--- src/rtl/bist_pkg.sv ---
// ---------------------------------------------------------------------------
// bist_pkg
// Shared definitions for the BIST session controller: default signature
// width, default fault-free signature and the session FSM state encoding.
// ---------------------------------------------------------------------------
package bist_pkg;

  localparam int          SIG_W  = 17;
  localparam logic [16:0] GOLDEN = 17'h17431;

  typedef enum logic [2:0] {
    ST_IDLE    = 3'd0,
    ST_INIT    = 3'd1,
    ST_RUN     = 3'd2,
    ST_CAPTURE = 3'd3,
    ST_DONE    = 3'd4
  } bist_state_e;

endpackage

--- src/rtl/bist_cycle_cnt.sv ---
// ---------------------------------------------------------------------------
// bist_cycle_cnt
// Pattern-cycle counter for the BIST session. Clears synchronously,
// increments while enabled and saturates at the terminal value, so it can
// never wrap.
// Ports:
//   clk    - clock, rising edge
//   rst_n  - asynchronous active-low reset (count -> 0)
//   i_clr  - synchronous clear (priority over enable)
//   i_en   - count enable
//   o_tc   - high while the count equals the terminal value
// ---------------------------------------------------------------------------
module bist_cycle_cnt #(
  parameter int CNT_W = 10,
  parameter int TERM  = 1021
) (
  input  logic clk,
  input  logic rst_n,
  input  logic i_clr,
  input  logic i_en,
  output logic o_tc
);

  localparam logic [CNT_W-1:0] TC_VAL = CNT_W'(TERM);

  logic [CNT_W-1:0] r_cnt;

  // Counter register: clear, saturating increment, otherwise hold.
  always_ff @(posedge clk or negedge rst_n) begin
    if (!rst_n) begin
      r_cnt <= '0;
    end else if (i_clr) begin
      r_cnt <= '0;
    end else if (i_en && (r_cnt != TC_VAL)) begin
      r_cnt <= r_cnt + CNT_W'(1);
    end else begin
      r_cnt <= r_cnt;
    end
  end

  assign o_tc = (r_cnt == TC_VAL);

endmodule

--- src/rtl/bist_session_ctrl.sv ---
// ---------------------------------------------------------------------------
// bist_session_ctrl
// Sequences one BIST session: holds the BIST datapath in reset, runs a fixed
// number of pattern cycles, captures the MISR signature and compares it with
// the fault-free value. Dropping test mode mid-session aborts it.
// Ports:
//   clk      - clock, rising edge
//   rst      - asynchronous active-low reset
//   start    - session request (acted on only when idle or done)
//   tm       - test-mode enable; 0 forces functional mode / aborts a session
//   sig_in   - MISR signature from the BIST block
//   bist_rst - active-high reset to the BIST LFSR/MISR
//   tm_out   - test mode to the BIST block, tm delayed by one cycle
//   busy     - session in progress
//   done     - result valid (held)
//   pass     - captured signature matched GOLDEN (valid with done)
//   abort    - last session terminated early (held)
//   sig_cap  - signature latched at end of session
// All outputs are registered.
// ---------------------------------------------------------------------------
module bist_session_ctrl
  import bist_pkg::*;
#(
  parameter int               SIG_W   = bist_pkg::SIG_W,
  parameter int               PAT_CNT = 1022,
  parameter logic [SIG_W-1:0] GOLDEN  = SIG_W'(bist_pkg::GOLDEN),
  parameter int               RST_CYC = 2
) (
  input  logic             clk,
  input  logic             rst,
  input  logic             start,
  input  logic             tm,
  input  logic [SIG_W-1:0] sig_in,
  output logic             bist_rst,
  output logic             tm_out,
  output logic             busy,
  output logic             done,
  output logic             pass,
  output logic             abort,
  output logic [SIG_W-1:0] sig_cap
);

  localparam int CNT_W = (PAT_CNT > 1) ? $clog2(PAT_CNT) : 1;
  localparam int RC_W  = (RST_CYC > 1) ? $clog2(RST_CYC) : 1;
  localparam logic [RC_W-1:0] RC_LAST = RC_W'(RST_CYC - 1);

  bist_state_e      r_state;
  bist_state_e      w_state_nxt;
  logic [RC_W-1:0]  r_rst_cnt;
  logic [RC_W-1:0]  w_rst_cnt_nxt;

  logic             r_bist_rst;
  logic             r_tm_out;
  logic             r_busy;
  logic             r_done;
  logic             r_pass;
  logic             r_abort;
  logic [SIG_W-1:0] r_sig_cap;

  logic             w_bist_rst_nxt;
  logic             w_busy_nxt;
  logic             w_done_nxt;
  logic             w_pass_nxt;
  logic             w_abort_nxt;
  logic [SIG_W-1:0] w_sig_cap_nxt;

  logic             w_cnt_clr;
  logic             w_cnt_en;
  logic             w_cnt_tc;

  bist_cycle_cnt #(
    .CNT_W (CNT_W),
    .TERM  (PAT_CNT - 1)
  ) u_cycle_cnt (
    .clk   (clk),
    .rst_n (rst),
    .i_clr (w_cnt_clr),
    .i_en  (w_cnt_en),
    .o_tc  (w_cnt_tc)
  );

  // State and output registers; reset holds the BIST datapath in reset.
  always_ff @(posedge clk or negedge rst) begin
    if (!rst) begin
      r_state    <= ST_IDLE;
      r_rst_cnt  <= '0;
      r_bist_rst <= 1'b1;
      r_tm_out   <= 1'b0;
      r_busy     <= 1'b0;
      r_done     <= 1'b0;
      r_pass     <= 1'b0;
      r_abort    <= 1'b0;
      r_sig_cap  <= '0;
    end else begin
      r_state    <= w_state_nxt;
      r_rst_cnt  <= w_rst_cnt_nxt;
      r_bist_rst <= w_bist_rst_nxt;
      r_tm_out   <= tm;
      r_busy     <= w_busy_nxt;
      r_done     <= w_done_nxt;
      r_pass     <= w_pass_nxt;
      r_abort    <= w_abort_nxt;
      r_sig_cap  <= w_sig_cap_nxt;
    end
  end

  // Next-state and next-output logic. Loss of test mode while busy wins
  // over every other transition, including the capture.
  always_comb begin
    w_state_nxt   = r_state;
    w_rst_cnt_nxt = r_rst_cnt;
    w_done_nxt    = r_done;
    w_pass_nxt    = r_pass;
    w_abort_nxt   = r_abort;
    w_sig_cap_nxt = r_sig_cap;
    w_cnt_clr     = 1'b0;
    w_cnt_en      = 1'b0;

    case (r_state)
      ST_IDLE, ST_DONE: begin
        if (start && tm) begin
          w_state_nxt   = ST_INIT;
          w_rst_cnt_nxt = '0;
          w_done_nxt    = 1'b0;
          w_pass_nxt    = 1'b0;
          w_abort_nxt   = 1'b0;
        end else begin
          w_state_nxt = r_state;
        end
      end
      ST_INIT: begin
        w_cnt_clr = 1'b1;
        if (!tm) begin
          w_state_nxt = ST_IDLE;
          w_abort_nxt = 1'b1;
          w_done_nxt  = 1'b0;
          w_pass_nxt  = 1'b0;
        end else if (r_rst_cnt == RC_LAST) begin
          w_state_nxt = ST_RUN;
        end else begin
          w_rst_cnt_nxt = r_rst_cnt + RC_W'(1);
        end
      end
      ST_RUN: begin
        if (!tm) begin
          w_state_nxt = ST_IDLE;
          w_abort_nxt = 1'b1;
          w_done_nxt  = 1'b0;
          w_pass_nxt  = 1'b0;
        end else if (w_cnt_tc) begin
          w_state_nxt = ST_CAPTURE;
        end else begin
          w_cnt_en = 1'b1;
        end
      end
      ST_CAPTURE: begin
        if (!tm) begin
          w_state_nxt = ST_IDLE;
          w_abort_nxt = 1'b1;
          w_done_nxt  = 1'b0;
          w_pass_nxt  = 1'b0;
        end else begin
          w_state_nxt   = ST_DONE;
          w_sig_cap_nxt = sig_in;
          w_pass_nxt    = (sig_in == GOLDEN);
          w_done_nxt    = 1'b1;
        end
      end
      default: begin
        w_state_nxt = ST_IDLE;
      end
    endcase

    // Outputs follow the state being entered so they line up with it.
    w_busy_nxt     = (w_state_nxt == ST_INIT) || (w_state_nxt == ST_RUN) ||
                     (w_state_nxt == ST_CAPTURE);
    w_bist_rst_nxt = (w_state_nxt == ST_INIT);
  end

  assign bist_rst = r_bist_rst;
  assign tm_out   = r_tm_out;
  assign busy     = r_busy;
  assign done     = r_done;
  assign pass     = r_pass;
  assign abort    = r_abort;
  assign sig_cap  = r_sig_cap;

endmodule

--- config.mk ---
export PLATFORM = asap7
export DESIGN_NAME = bist_session_ctrl
export DESIGN_NICKNAME = d
export VERILOG_FILES = /design/src/rtl/bist_pkg.sv /design/src/rtl/bist_cycle_cnt.sv /design/src/rtl/bist_session_ctrl.sv
export SDC_FILE = /design/constraint.sdc
export NUM_CORES = 1
export LEC_CHECK = 0
export ABC_CLOCK_PERIOD_IN_PS = 280
export CORE_ASPECT_RATIO = 1.4
export CORE_MARGIN = 2.5
export CORE_UTILIZATION = 25
export CORNER = TC
export DETAILED_ROUTE_END_ITERATION = 8
export DONT_BUFFER_PORTS = 1
export PLACE_DENSITY = 0.44
export SETUP_SLACK_MARGIN = 2.0
export SYNTH_ARGS = -nofsm -noshare
export SYNTH_HDL_FRONTEND = slang
export SYNTH_SLANG_ARGS = --single-unit
--- constraint.sdc ---
# times in ps, capacitances in fF
create_clock -name clk -period 280 [get_ports clk]
set_clock_uncertainty 20 [all_clocks]
set_input_delay 56 -clock clk [delete_from_list [all_inputs] [get_ports clk]]
set_output_delay 56 -clock clk [all_outputs]
set_load 0.5 [all_outputs]
==> summary.txt, run 1 <==
Outcome
  – Run status: completed

Yosys
  – Post-synthesis adder-cell area fraction: 0.00479
  – Synth Register Bits: 37
  – Post-synthesis compound-gate area fraction: 0.158
  – Simple-Gate Fraction of Synth Area: 0.217
  – Ys Warns: 1
  – Register area share after synthesis: 0.512
  – Unique masters post-synth: 32
  – Post-Syn Area: 27.4 sq um
  – Largest family of logic cells by synthesized area: simple AND/OR/NAND/NOR gates
  – Avg Inst Size Synth: 0.138 sq um
  – Xor and xnor area share after synthesis: 0.0117
  – Cells after synthesis: 198

Clock tree
  – Clk sink count: 37
  – Post_cts resized: 0
  – CTS buffer count: 5
  – Clock latency on the worst-skew pair: 56 ps
  – H-tree depth: 2
  – CTS tree: built
  – Root Buffer: BUFx4
  – # hold bufs at CTS: 21
  – Setup Fix Bufs, Post-CTS: 0
  – Clock transition at path regs: 22 ps
  – CTS max path bufs: 2

Finish
  – Fin cells: 359
  – Area Overhead vs Synth: 26.1%
  – Share of layout cells above drive strength 1: 0.335
  – # diodes: 0
  – Nets@finish: 289
  – Most frequent cells in the layout: 40 x INVx1, 37 x DFFASRHQNx1, 37 x TIEHIx1
  – Commonest non-fill, non-tap cell in the layout: INVx1
  – Post-layout util: 0.323

Critical path
  – Worst setup EP type: register
  – CP peak stage delay: 81 ps
  – CP arrival: 284 ps
  – CP Launch Type: register
  – Critical Path Slowest Stage Cell: DFFASRHQNx1
  – Critical path, cell by cell: NAND2x1, OR5x1, XOR2x2, AND2x2
  – Setup CP Type: reg2reg
  – Largest fanout on the critical path: 7
  – Required @ worst endpoint: 299 ps

Route
  – Routed Wire Length: 672 microns
  – Drt first-iter violations: 37
  – Vias/cell: 5.38
  – Wire length on M2: 246 microns
  – # DRC: 0
  – First-pass detailed-route iteration total: 2
  – DR WL/cell: 1.87 microns
  – Final ANT Viol Nets: 0
  – Vias post-DR: 1,931
  – M4 WL: 74 microns
  – M3 wire len: 325 microns

Floorplanning
  – Initial Util: 0.256
  – Die X-Extent: 13.8 microns
  – Chip Height: 17.4 microns
  – Core area: 107 sq um
  – # rows: 45
  – Io pins: 44
  – Die area: 241 sq um

Timing
  – Max Fclk: 3.77 GHz
  – Fin. max-slew vios: 0
  – Relative slew slack: 0.468
  – Final hold viol count: 0
  – Least-Margin Pin Slew: 170 ps
  – Tmin final: 265 ps
  – Post-route setup TNS: 0 ps
  – Period utilisation layout: 0.946
  – Setup violators final: 0
  – RSZ-0062 raised after global routing: no
  – Hold_ws: 3.71 ps

Power and ir drop
  – Clock power frac: 0.328
  – Reg power frac: 0.442
  – LEAKAGE: 24.9 nW
  – Comb pwr share: 0.230
  – Pwr Density: 8950 nW/um^2
  – Sw Ratio: 0.318
  – Internal power: 0.211 mW
  – P_sw: 0.0984 mW
  – Worst vdd ir: 1900 uV

Placement
  – Dpl cells: 329
  – I/O Buffers: 0
  – DPL Wire Length: 497 microns
  – GP Congestion: 0.525

Min path
  – Hold crit path type: in2reg

GRT
  – Total track usage: 0.0343
  – Vias in the first global route: 1,867
  – Largest net degree at the start of global routing: 38
  – First-pass GRT wire length: 1020 microns
  – GRT overflow: 0

Job
  – Max-cap check violation count: 0
cells by family (layout without fill, tap and decap cells):
group	count (synthesis)	count (layout)
AND/OR/NAND/NOR	64	64
flip-flops	37	37
AO/OA/AOI/OAI	43	43
XOR/XNOR	2	2
other	1	37
buffers and inverters	50	85
adder cells (fa/ha/maj)	1	1
power groups by stage:
stage	registers [mW]	clock network (mW)	logic [mW]
finish	0.137	0.101	0.0710
floorplan	0.140	0	0.0538
global route	0.138	0.111	0.0773
CTS	0.137	0.106	0.0731
detailed placement	0.140	0	0.0638
global placement	0.140	0	0.0638
registers in the layout, summed over array words and instances (netlist names):
| signal | flops |
|---|---|
| abort | 1 |
| bist_rst | 1 |
| busy | 1 |
| done | 1 |
| pass | 1 |
| r_rst_cnt | 1 |
| r_state | 3 |
| sig_cap | 17 |
| tm_out | 1 |
| u_cycle_cnt.r_cnt | 10 |
routing by layer:
layer / global-route usage / share of wire
M2: 0.0667 / 0.37
M3: 0.0681 / 0.48
M4: 0.0197 / 0.11
M5: 0.0129 / 0.036
M6: 0 / 0
M7: 0 / 0
layout make-up:
type / count / area [sq um]
Clock buffer: 7 / 0.758
Clock inverter: 1 / 0.0729
Fill cell: 532 / 72.4
Inverter: 40 / 1.75
Multi-Input combinational cell: 110 / 10.7
Sequential cell: 37 / 14.0
Tap cell: 90 / 2.62
Tie cell: 37 / 1.62
Timing Repair Buffer: 37 / 2.97
synthesized netlist by cell type (all sizes together):
cell type  number  area share
INV            40       0.064
DFFASRHQN      37        0.51
AND2           27       0.086
AO21           27       0.088
BUF            10       0.031
AND3            9       0.029
OR3             6       0.019
OA211           5       0.021
OR4             5       0.019
NOR2            4       0.013
OAI21           4       0.017
AND4            3       0.011
NAND2           3      0.0096
OA21            3       0.011
OR5             3       0.013
OR2             2      0.0075
AND5            1      0.0043
AO32            1      0.0043
AOI211          1      0.0064
AOI21           1      0.0043
MAJ             1      0.0048
NOR3            1      0.0059
OA22            1      0.0053
TIEHI           1      0.0016
XNOR2           1      0.0059
XOR2            1      0.0059
worst max-delay path, delay by kind of cell, from the launching register on:
kind | cells | cell delay, ps
xor+xnor | 1 | 39
flops | 1 | 81
simple gates | 3 | 108
worst paths after layout:
| check | to | cells past startpoint | from | slack [ps] |
|---|---|---|---|---|
| worst max-delay path | u_cycle_cnt.r_cnt[8] | 4 | r_state[2] | 15 |
| worst min-delay path | pass | 3 | sig_in[3] | 4 |
| max in group asynchronous | bist_rst | 1 | rst | 155 |
| worst max register to register | u_cycle_cnt.r_cnt[8] | 4 | r_state[2] | 15 |
| min in group asynchronous | sig_cap[11] | 1 | rst | 6 |
| worst min register to register | pass | 2 | pass | 52 |
metrics by stage:
stage                     setup WS, ps  area, sq um  power [mW]
after global placement            22.4         32.1       0.204
final                             15.0         34.5       0.309
after detailed placement          19.1         32.1       0.204
after floorplan                   15.7         29.0       0.194
after global routing              7.16         34.5       0.326
after CTS                         16.5         34.5       0.316
Note: power is estimated with default switching activity, not from simulation.
==> inputs of run 2 (changes only) <==
==> constraint.sdc (replaced) <==
# times in ps, capacitances in fF
create_clock -name clk -period 280 [get_ports clk]
set_clock_uncertainty 20 [all_clocks]
set_input_delay 0 -clock clk [delete_from_list [all_inputs] [get_ports clk]]
set_output_delay 0 -clock clk [all_outputs]
set_load 0.5 [all_outputs]
==> summary.txt, run 2 (same netlist as run 1, synthesis figures left out) <==
Timing
  – RSZ-0062 raised after global routing: no
  – Fin. max-slew vios: 0 (unchanged)
  – Post-route setup TNS: 0 ps (unchanged)
  – Setup violators final: 0 (unchanged)
  – Hold_ws: 6.38 ps (+2.67 ps)
  – Tmin final: 265 ps (-0.451 ps)
  – Least-Margin Pin Slew: 176 ps (+5.44 ps)
  – Max Fclk: 3.78 GHz (+0.17%)
  – Period utilisation layout: 0.945 (-0.00161)
  – Relative slew slack: 0.451 (-0.0170)
  – Final hold viol count: 0 (unchanged)

GRT
  – First-pass GRT wire length: 1130 microns (+11%)
  – Total track usage: 0.0370 (+0.00268)
  – GRT overflow: 0 (unchanged)
  – Vias in the first global route: 2,161 (+16%)
  – Largest net degree at the start of global routing: 38 (unchanged)

Critical path
  – CP arrival: 284 ps (about the same)
  – Critical Path Most Common Cell: AND2x2
  – Setup CP Type: reg2reg
  – Required @ worst endpoint: 299 ps (about the same)
  – Worst r2r dst: sig_cap[5]
  – Reg2Reg Setup Slack: 15 ps (about the same)
  – Critical path, cell by cell: AND2x2, AND3x2, BUFx3, AND2x2, BUFx2, AO21x1
  – CP top delay family: simple AND/OR/NAND/NOR gates
  – R2r startpoint: r_state[2]
  – CP peak stage delay: 77 ps (-3 ps)
  – Critical Path Slowest Stage Cell: DFFASRHQNx1
  – Buf/Inv on CP: 2 (+2)
  – Largest fanout on the critical path: 8 (+1)
  – Worst setup EP type: register
  – Cell count of the worst reg-to-reg path: 6 (+2)
  – CP Launch Type: register

Clock tree
  – Clock transition at path regs: 22 ps (about the same)
  – CTS max path bufs: 2 (unchanged)
  – CTS tree: built
  – Root Buffer: BUFx4
  – CTS buffer count: 5 (unchanged)
  – Clock latency on the worst-skew pair: 56 ps (about the same)
  – H-tree depth: 2 (unchanged)
  – Clk sink count: 37 (unchanged)

Power and ir drop
  – Reg power frac: 0.419 (-0.023)
  – P_sw: 0.105 mW (+6.2%)
  – Comb pwr share: 0.269 (+0.039)
  – Clock power frac: 0.312 (-0.016)
  – Pwr Density: 8280 nW/um^2 (-7.5%)
  – LEAKAGE: 30.4 nW (+22%)
  – Internal power: 0.222 mW (+5.4%)
  – Worst vdd ir: 2010 uV (+5.7%)
  – Sw Ratio: 0.320 (+0.00177)

Floorplanning
  – # rows: 45 (unchanged)
  – Io pins: 44 (unchanged)
  – Initial Util: 0.256 (unchanged)
  – Core area: 107 sq um (unchanged)
  – Chip Height: 17.4 microns (unchanged)
  – Die area: 241 sq um (unchanged)
  – Die X-Extent: 13.8 microns (unchanged)

Route
  – Drt first-iter violations: 45 (+22%)
  – Vias/cell: 5.12 (-4.8%)
  – First-pass detailed-route iteration total: 2 (unchanged)
  – Routed Wire Length: 719 microns (+7.0%)
  – # DRC: 0 (unchanged)
  – M4 WL: 44 microns (-41%)
  – Final ANT Viol Nets: 0 (unchanged)
  – DR WL/cell: 1.69 microns (-9.8%)
  – Vias post-DR: 2,182 (+13%)
  – M3 wire len: 359 microns (+10%)
  – Wire length on M2: 294 microns (+20%)

Placement
  – GP Congestion: 0.525 (unchanged)
  – DPL Wire Length: 497 microns (unchanged)
  – Dpl cells: 329 (unchanged)
  – I/O Buffers: 0 (unchanged)

Outcome
  – Run status: completed

Min path
  – Hold crit path type: in2reg
  – Worst hold path depth: 5 (+2)
  – Hold Path End: pass
  – Worst Hold Launch: sig_in[5]

Finish
  – Commonest non-fill, non-tap cell in the layout: BUFx2
  – Area Overhead vs Synth: 44.0%
  – Fillers: 549 (+3.2%)
  – Share of layout cells above drive strength 1: 0.470 (+0.136)
  – Fin cells: 426 (+19%)
  – # diodes: 0 (unchanged)
  – Largest register FFs: 17 (unchanged)
  – Most frequent cells in the layout: 89 x BUFx2, 40 x INVx1, 37 x DFFASRHQNx1, 37 x TIEHIx1, 27 x AND2x2
  – Post-layout util: 0.369 (+0.0459)
  – Nets@finish: 356 (+23%)

Job
  – Max-cap check violation count: 0 (unchanged)
## run 2: cell count changes in the layout (fill, tap and decap cells not counted), sizes merged
cell | previous run | this run
BUF | 44 | 111
## run 2: layout make-up
| class | count | area (sq um) | area share |
|---|---|---|---|
| Multi-Input combinational cell | 110 | 10.7 | 0.272 |
| Clock inverter | 1 | 0.0729 | 0.00185 |
| Timing Repair Buffer | 104 | 7.87 | 0.200 |
| Sequential cell | 37 | 14.0 | 0.356 |
| Clock buffer | 7 | 0.758 | 0.0192 |
| Tie cell | 37 | 1.62 | 0.0410 |
| Inverter | 40 | 1.75 | 0.0443 |
| Tap cell | 90 | 2.62 | 0.0665 |
## run 2: how the worst max path moves through the flow
stage / start / end / slack [ps] / depth (start not counted)
detailed placement: r_state[2] / u_cycle_cnt.r_cnt[8] / 19 / 4
finish: r_state[2] / sig_cap[5] / 15 / 6
global placement: r_state[2] / u_cycle_cnt.r_cnt[9] / 22 / 4
floorplan: u_cycle_cnt.r_cnt[2] / u_cycle_cnt.r_cnt[8] / 16 / 4
global route: r_state[0] / sig_cap[3] / 6 / 6
CTS: r_state[2] / sig_cap[5] / 7 / 6
## run 2: metal layers
layer | global-route usage | share of wire
M2 | 0.0782 | 0.41
M3 | 0.0761 | 0.50
M4 | 0.0125 | 0.061
M5 | 0.0119 | 0.029
M6 | 0 | 0
M7 | 0 | 0
## run 2: worst register-to-register path, stage by stage, from the launching register on
cell         delay, ps
DFFASRHQNx1         77
AND2x2              33
AND3x2              35
BUFx3               27
AND2x2              24
BUFx2               17
AO21x1              15
## run 2: power groups by stage
| stage | registers [mW] | clock network, mW | logic (mW) |
|---|---|---|---|
| floorplan | 0.140 | 0 | 0.0538 |
| global placement | 0.140 | 0 | 0.0638 |
| detailed placement | 0.140 | 0 | 0.0638 |
| CTS | 0.137 | 0.106 | 0.0894 |
| global route | 0.138 | 0.111 | 0.0948 |
| finish | 0.137 | 0.102 | 0.0879 |
## run 2: stage by stage
stage                     power (mW)  cell area (sq um)  setup slack [ps]
final                          0.327               39.5              15.4
after global routing           0.343               39.5              6.21
after CTS                      0.332               39.4              7.44
after detailed placement       0.204               32.1              19.1
after global placement         0.204               32.1              22.4
after floorplan                0.194               29.0              15.7
## run 2: what timing repair did
| item | CTS | global route |
|---|---|---|
| hold buffers | 88 | 0 |
| hold endpoints to repair | 72 | 0 |
| endpoints found under the setup margin | 0 | 8 |
| resized for setup | 0 | 1 |
| setup buffers | 0 | 1 |
==> inputs of run 3 (changes only) <==
--- a/config.mk
+++ b/config.mk
@@ -8,11 +8,11 @@
 export ABC_CLOCK_PERIOD_IN_PS = 280
 export CORE_ASPECT_RATIO = 1.4
 export CORE_MARGIN = 2.5
-export CORE_UTILIZATION = 25
+export CORE_UTILIZATION = 55
 export CORNER = TC
 export DETAILED_ROUTE_END_ITERATION = 8
 export DONT_BUFFER_PORTS = 1
-export PLACE_DENSITY = 0.44
+export PLACE_DENSITY = 0.76
 export SETUP_SLACK_MARGIN = 2.0
 export SYNTH_ARGS = -nofsm -noshare
 export SYNTH_HDL_FRONTEND = slang
==> summary.txt, run 3 (same netlist as run 1, synthesis figures left out) <==
Timing
  – Final hold viol count: 0 (unchanged)
  – Tmin final: 273 ps (+8.46 ps)
  – Post-route setup TNS: 0 ps (unchanged)
  – RSZ-0062 raised after global routing: no
  – Period utilisation layout: 0.975 (+0.0302)
  – Least-Margin Pin Slew: 157 ps (-18.5 ps)
  – Fin. max-slew vios: 0 (unchanged)
  – Max Fclk: 3.66 GHz (-3.1%)
  – Relative slew slack: 0.509 (+0.0579)
  – Setup violators final: 0 (unchanged)

Power and ir drop
  – LEAKAGE: 30.1 nW (-1.0%)
  – Worst vdd ir: 6010 uV (+200%)
  – Pwr Density: 8150 nW/um^2 (-1.5%)
  – Tot Pwr: 0.311 mW (-4.6%)

Clock tree
  – CTS tree: built
  – CTS max path bufs: 2 (unchanged)
  – Clk sink count: 37 (unchanged)
  – Root Buffer: BUFx2
  – Clock latency on the worst-skew pair: 54 ps (-2 ps)
  – H-tree depth: 2 (unchanged)
  – Clock transition at path regs: 36 ps (+14 ps)
  – CTS buffer count: 5 (unchanged)

Route
  – DR WL/cell: 1.79 microns (+6.3%)
  – Vias post-DR: 2,273 (+4.2%)
  – Drt first-iter violations: 56 (+24%)
  – Final ANT Viol Nets: 0 (unchanged)
  – # DRC: 0 (unchanged)
  – Vias/cell: 5.78 (+13%)
  – First-pass detailed-route iteration total: 2 (unchanged)
  – Routed Wire Length: 705 microns (-1.9%)

Critical path
  – CP arrival: 290 ps (+7 ps)
  – Reg2Reg Setup Slack: 7 ps (-8 ps)
  – Largest fanout on the critical path: 8 (unchanged)
  – Setup CP Type: reg2reg
  – CP startpoint: r_state[2]
  – Worst r2r dst: sig_cap[1]
  – CP endpoint: sig_cap[1]
  – Cell count of the worst reg-to-reg path: 6 (unchanged)
  – Required @ worst endpoint: 297 ps (-2 ps)
  – Worst setup EP type: register
  – R2r startpoint: r_state[2]
  – CP Launch Type: register

Placement
  – Placed instance area: 31.0 sq um (-3.5%)
  – I/O Buffers: 0 (unchanged)
  – GP Congestion: 0.472 (-10%)
  – DPL Wire Length: 437 microns (-12%)

Finish
  – Fillers: 203 (-63%)
  – Largest register FFs: 17 (unchanged)
  – Area Overhead vs Synth: 39.5%
  – Post-layout util: 0.802 (+0.433)
  – Final non-filler cell area: 38.2 sq um (-3.1%)
  – # diodes: 0 (unchanged)
  – Most frequent cells in the layout: 92 x BUFx2, 39 x INVx1, 37 x DFFASRHQNx1, 37 x TIEHIx1, 27 x AND2x2
  – Commonest non-fill, non-tap cell in the layout: BUFx2
  – Share of layout cells above drive strength 1: 0.468 (-0.00177)
  – Nets@finish: 353 (-0.84%)

GRT
  – First-pass GRT wire length: 1110 microns (-1.8%)
  – Total track usage: 0.0584 (+0.0214)
  – Vias in the first global route: 2,216 (+2.5%)
  – Largest net degree at the start of global routing: 38 (unchanged)
  – GRT overflow: 0 (unchanged)

Floorplanning
  – Die area: 146 sq um (-39%)
  – Chip Height: 13.4 microns (-23%)
  – Core area: 47.7 sq um (-55%)
  – Io pins: 44 (unchanged)
  – Die X-Extent: 11.0 microns (-21%)
  – Initial Util: 0.575 (+0.318)
  – # rows: 30 (-33%)

Min path
  – Hold crit path type: in2reg

Outcome
  – Run status: completed

Job
  – Max-cap check violation count: 0 (unchanged)
## run 3: report_power, final
group,internal [mW],switching [mW],total [mW]
registers,0.129,0.00823,0.137
clock network,0.0333,0.0545,0.0878
logic,0.0413,0.0451,0.0864
total,0.204,0.108,0.311
## run 3: metrics by stage
| step | hold WS (ps) | instances | setup slack, ps |
|---|---|---|---|
| 2_1_floorplan | -46.7 | 234 | 15.7 |
| 3_3_place_gp | -40.1 | 297 | 16.9 |
| 3_5_place_dp | -40.2 | 297 | 15.4 |
| 4_1_cts | 0.911 | 392 | 6.55 |
| 5_1_grt | 0.638 | 393 | 2.46 |
| 6_report | 2.48 | 393 | 6.97 |
## run 3: what timing repair did
| item | in CTS | in global routing |
|---|---|---|
| endpoints found under the hold margin | 71 | 0 |
| setup buffers | 0 | 1 |
| hold buffers | 87 | 0 |
| endpoints found under the setup margin | 0 | 14 |
| resized for setup | 0 | 3 |
## run 3: worst min-delay path by stage
| stage | start | to | cells past startpoint |
|---|---|---|---|
| 2_1_floorplan | rst | bist_rst | 0 |
| 3_3_place_gp | rst | sig_cap[4] | 0 |
| 3_5_place_dp | rst | sig_cap[4] | 0 |
| 4_1_cts | sig_in[10] | pass | 5 |
| 5_1_grt | sig_in[10] | pass | 5 |
| 6_report | sig_in[10] | pass | 5 |
## run 3: routing by layer
| metal | track usage | wire [microns] | vias up |
|---|---|---|---|
| M2 | 0.109 | 204 | 1193 |
| M3 | 0.127 | 375 | 177 |
| M6 | 0 | 0 | 0 |
| M7 | 0 | 0 | - |
| M1 | - | - | 870 |
| M5 | 0.0226 | 33 | 0 |
| M4 | 0.0225 | 92 | 33 |
## run 3: final cells by class
type	instances	area (sq um)	area share
flip-flops and latches	37	14.0	0.367
multi-input cells	110	10.7	0.281
repair buffers	101	7.63	0.200
inverters	40	1.76	0.0462
well taps	60	1.75	0.0458
tie cells	37	1.62	0.0424
clock buffers	6	0.539	0.0141
clock inverters	2	0.160	0.00420
## run 3: critical path, stage by stage, from the launching register on
cell and delay (ps):
DFFASRHQNx1 84, AND2x2 31, AND3x2 37, BUFx3 28
AND2x2 23, BUFx2 17, AO21x1 16
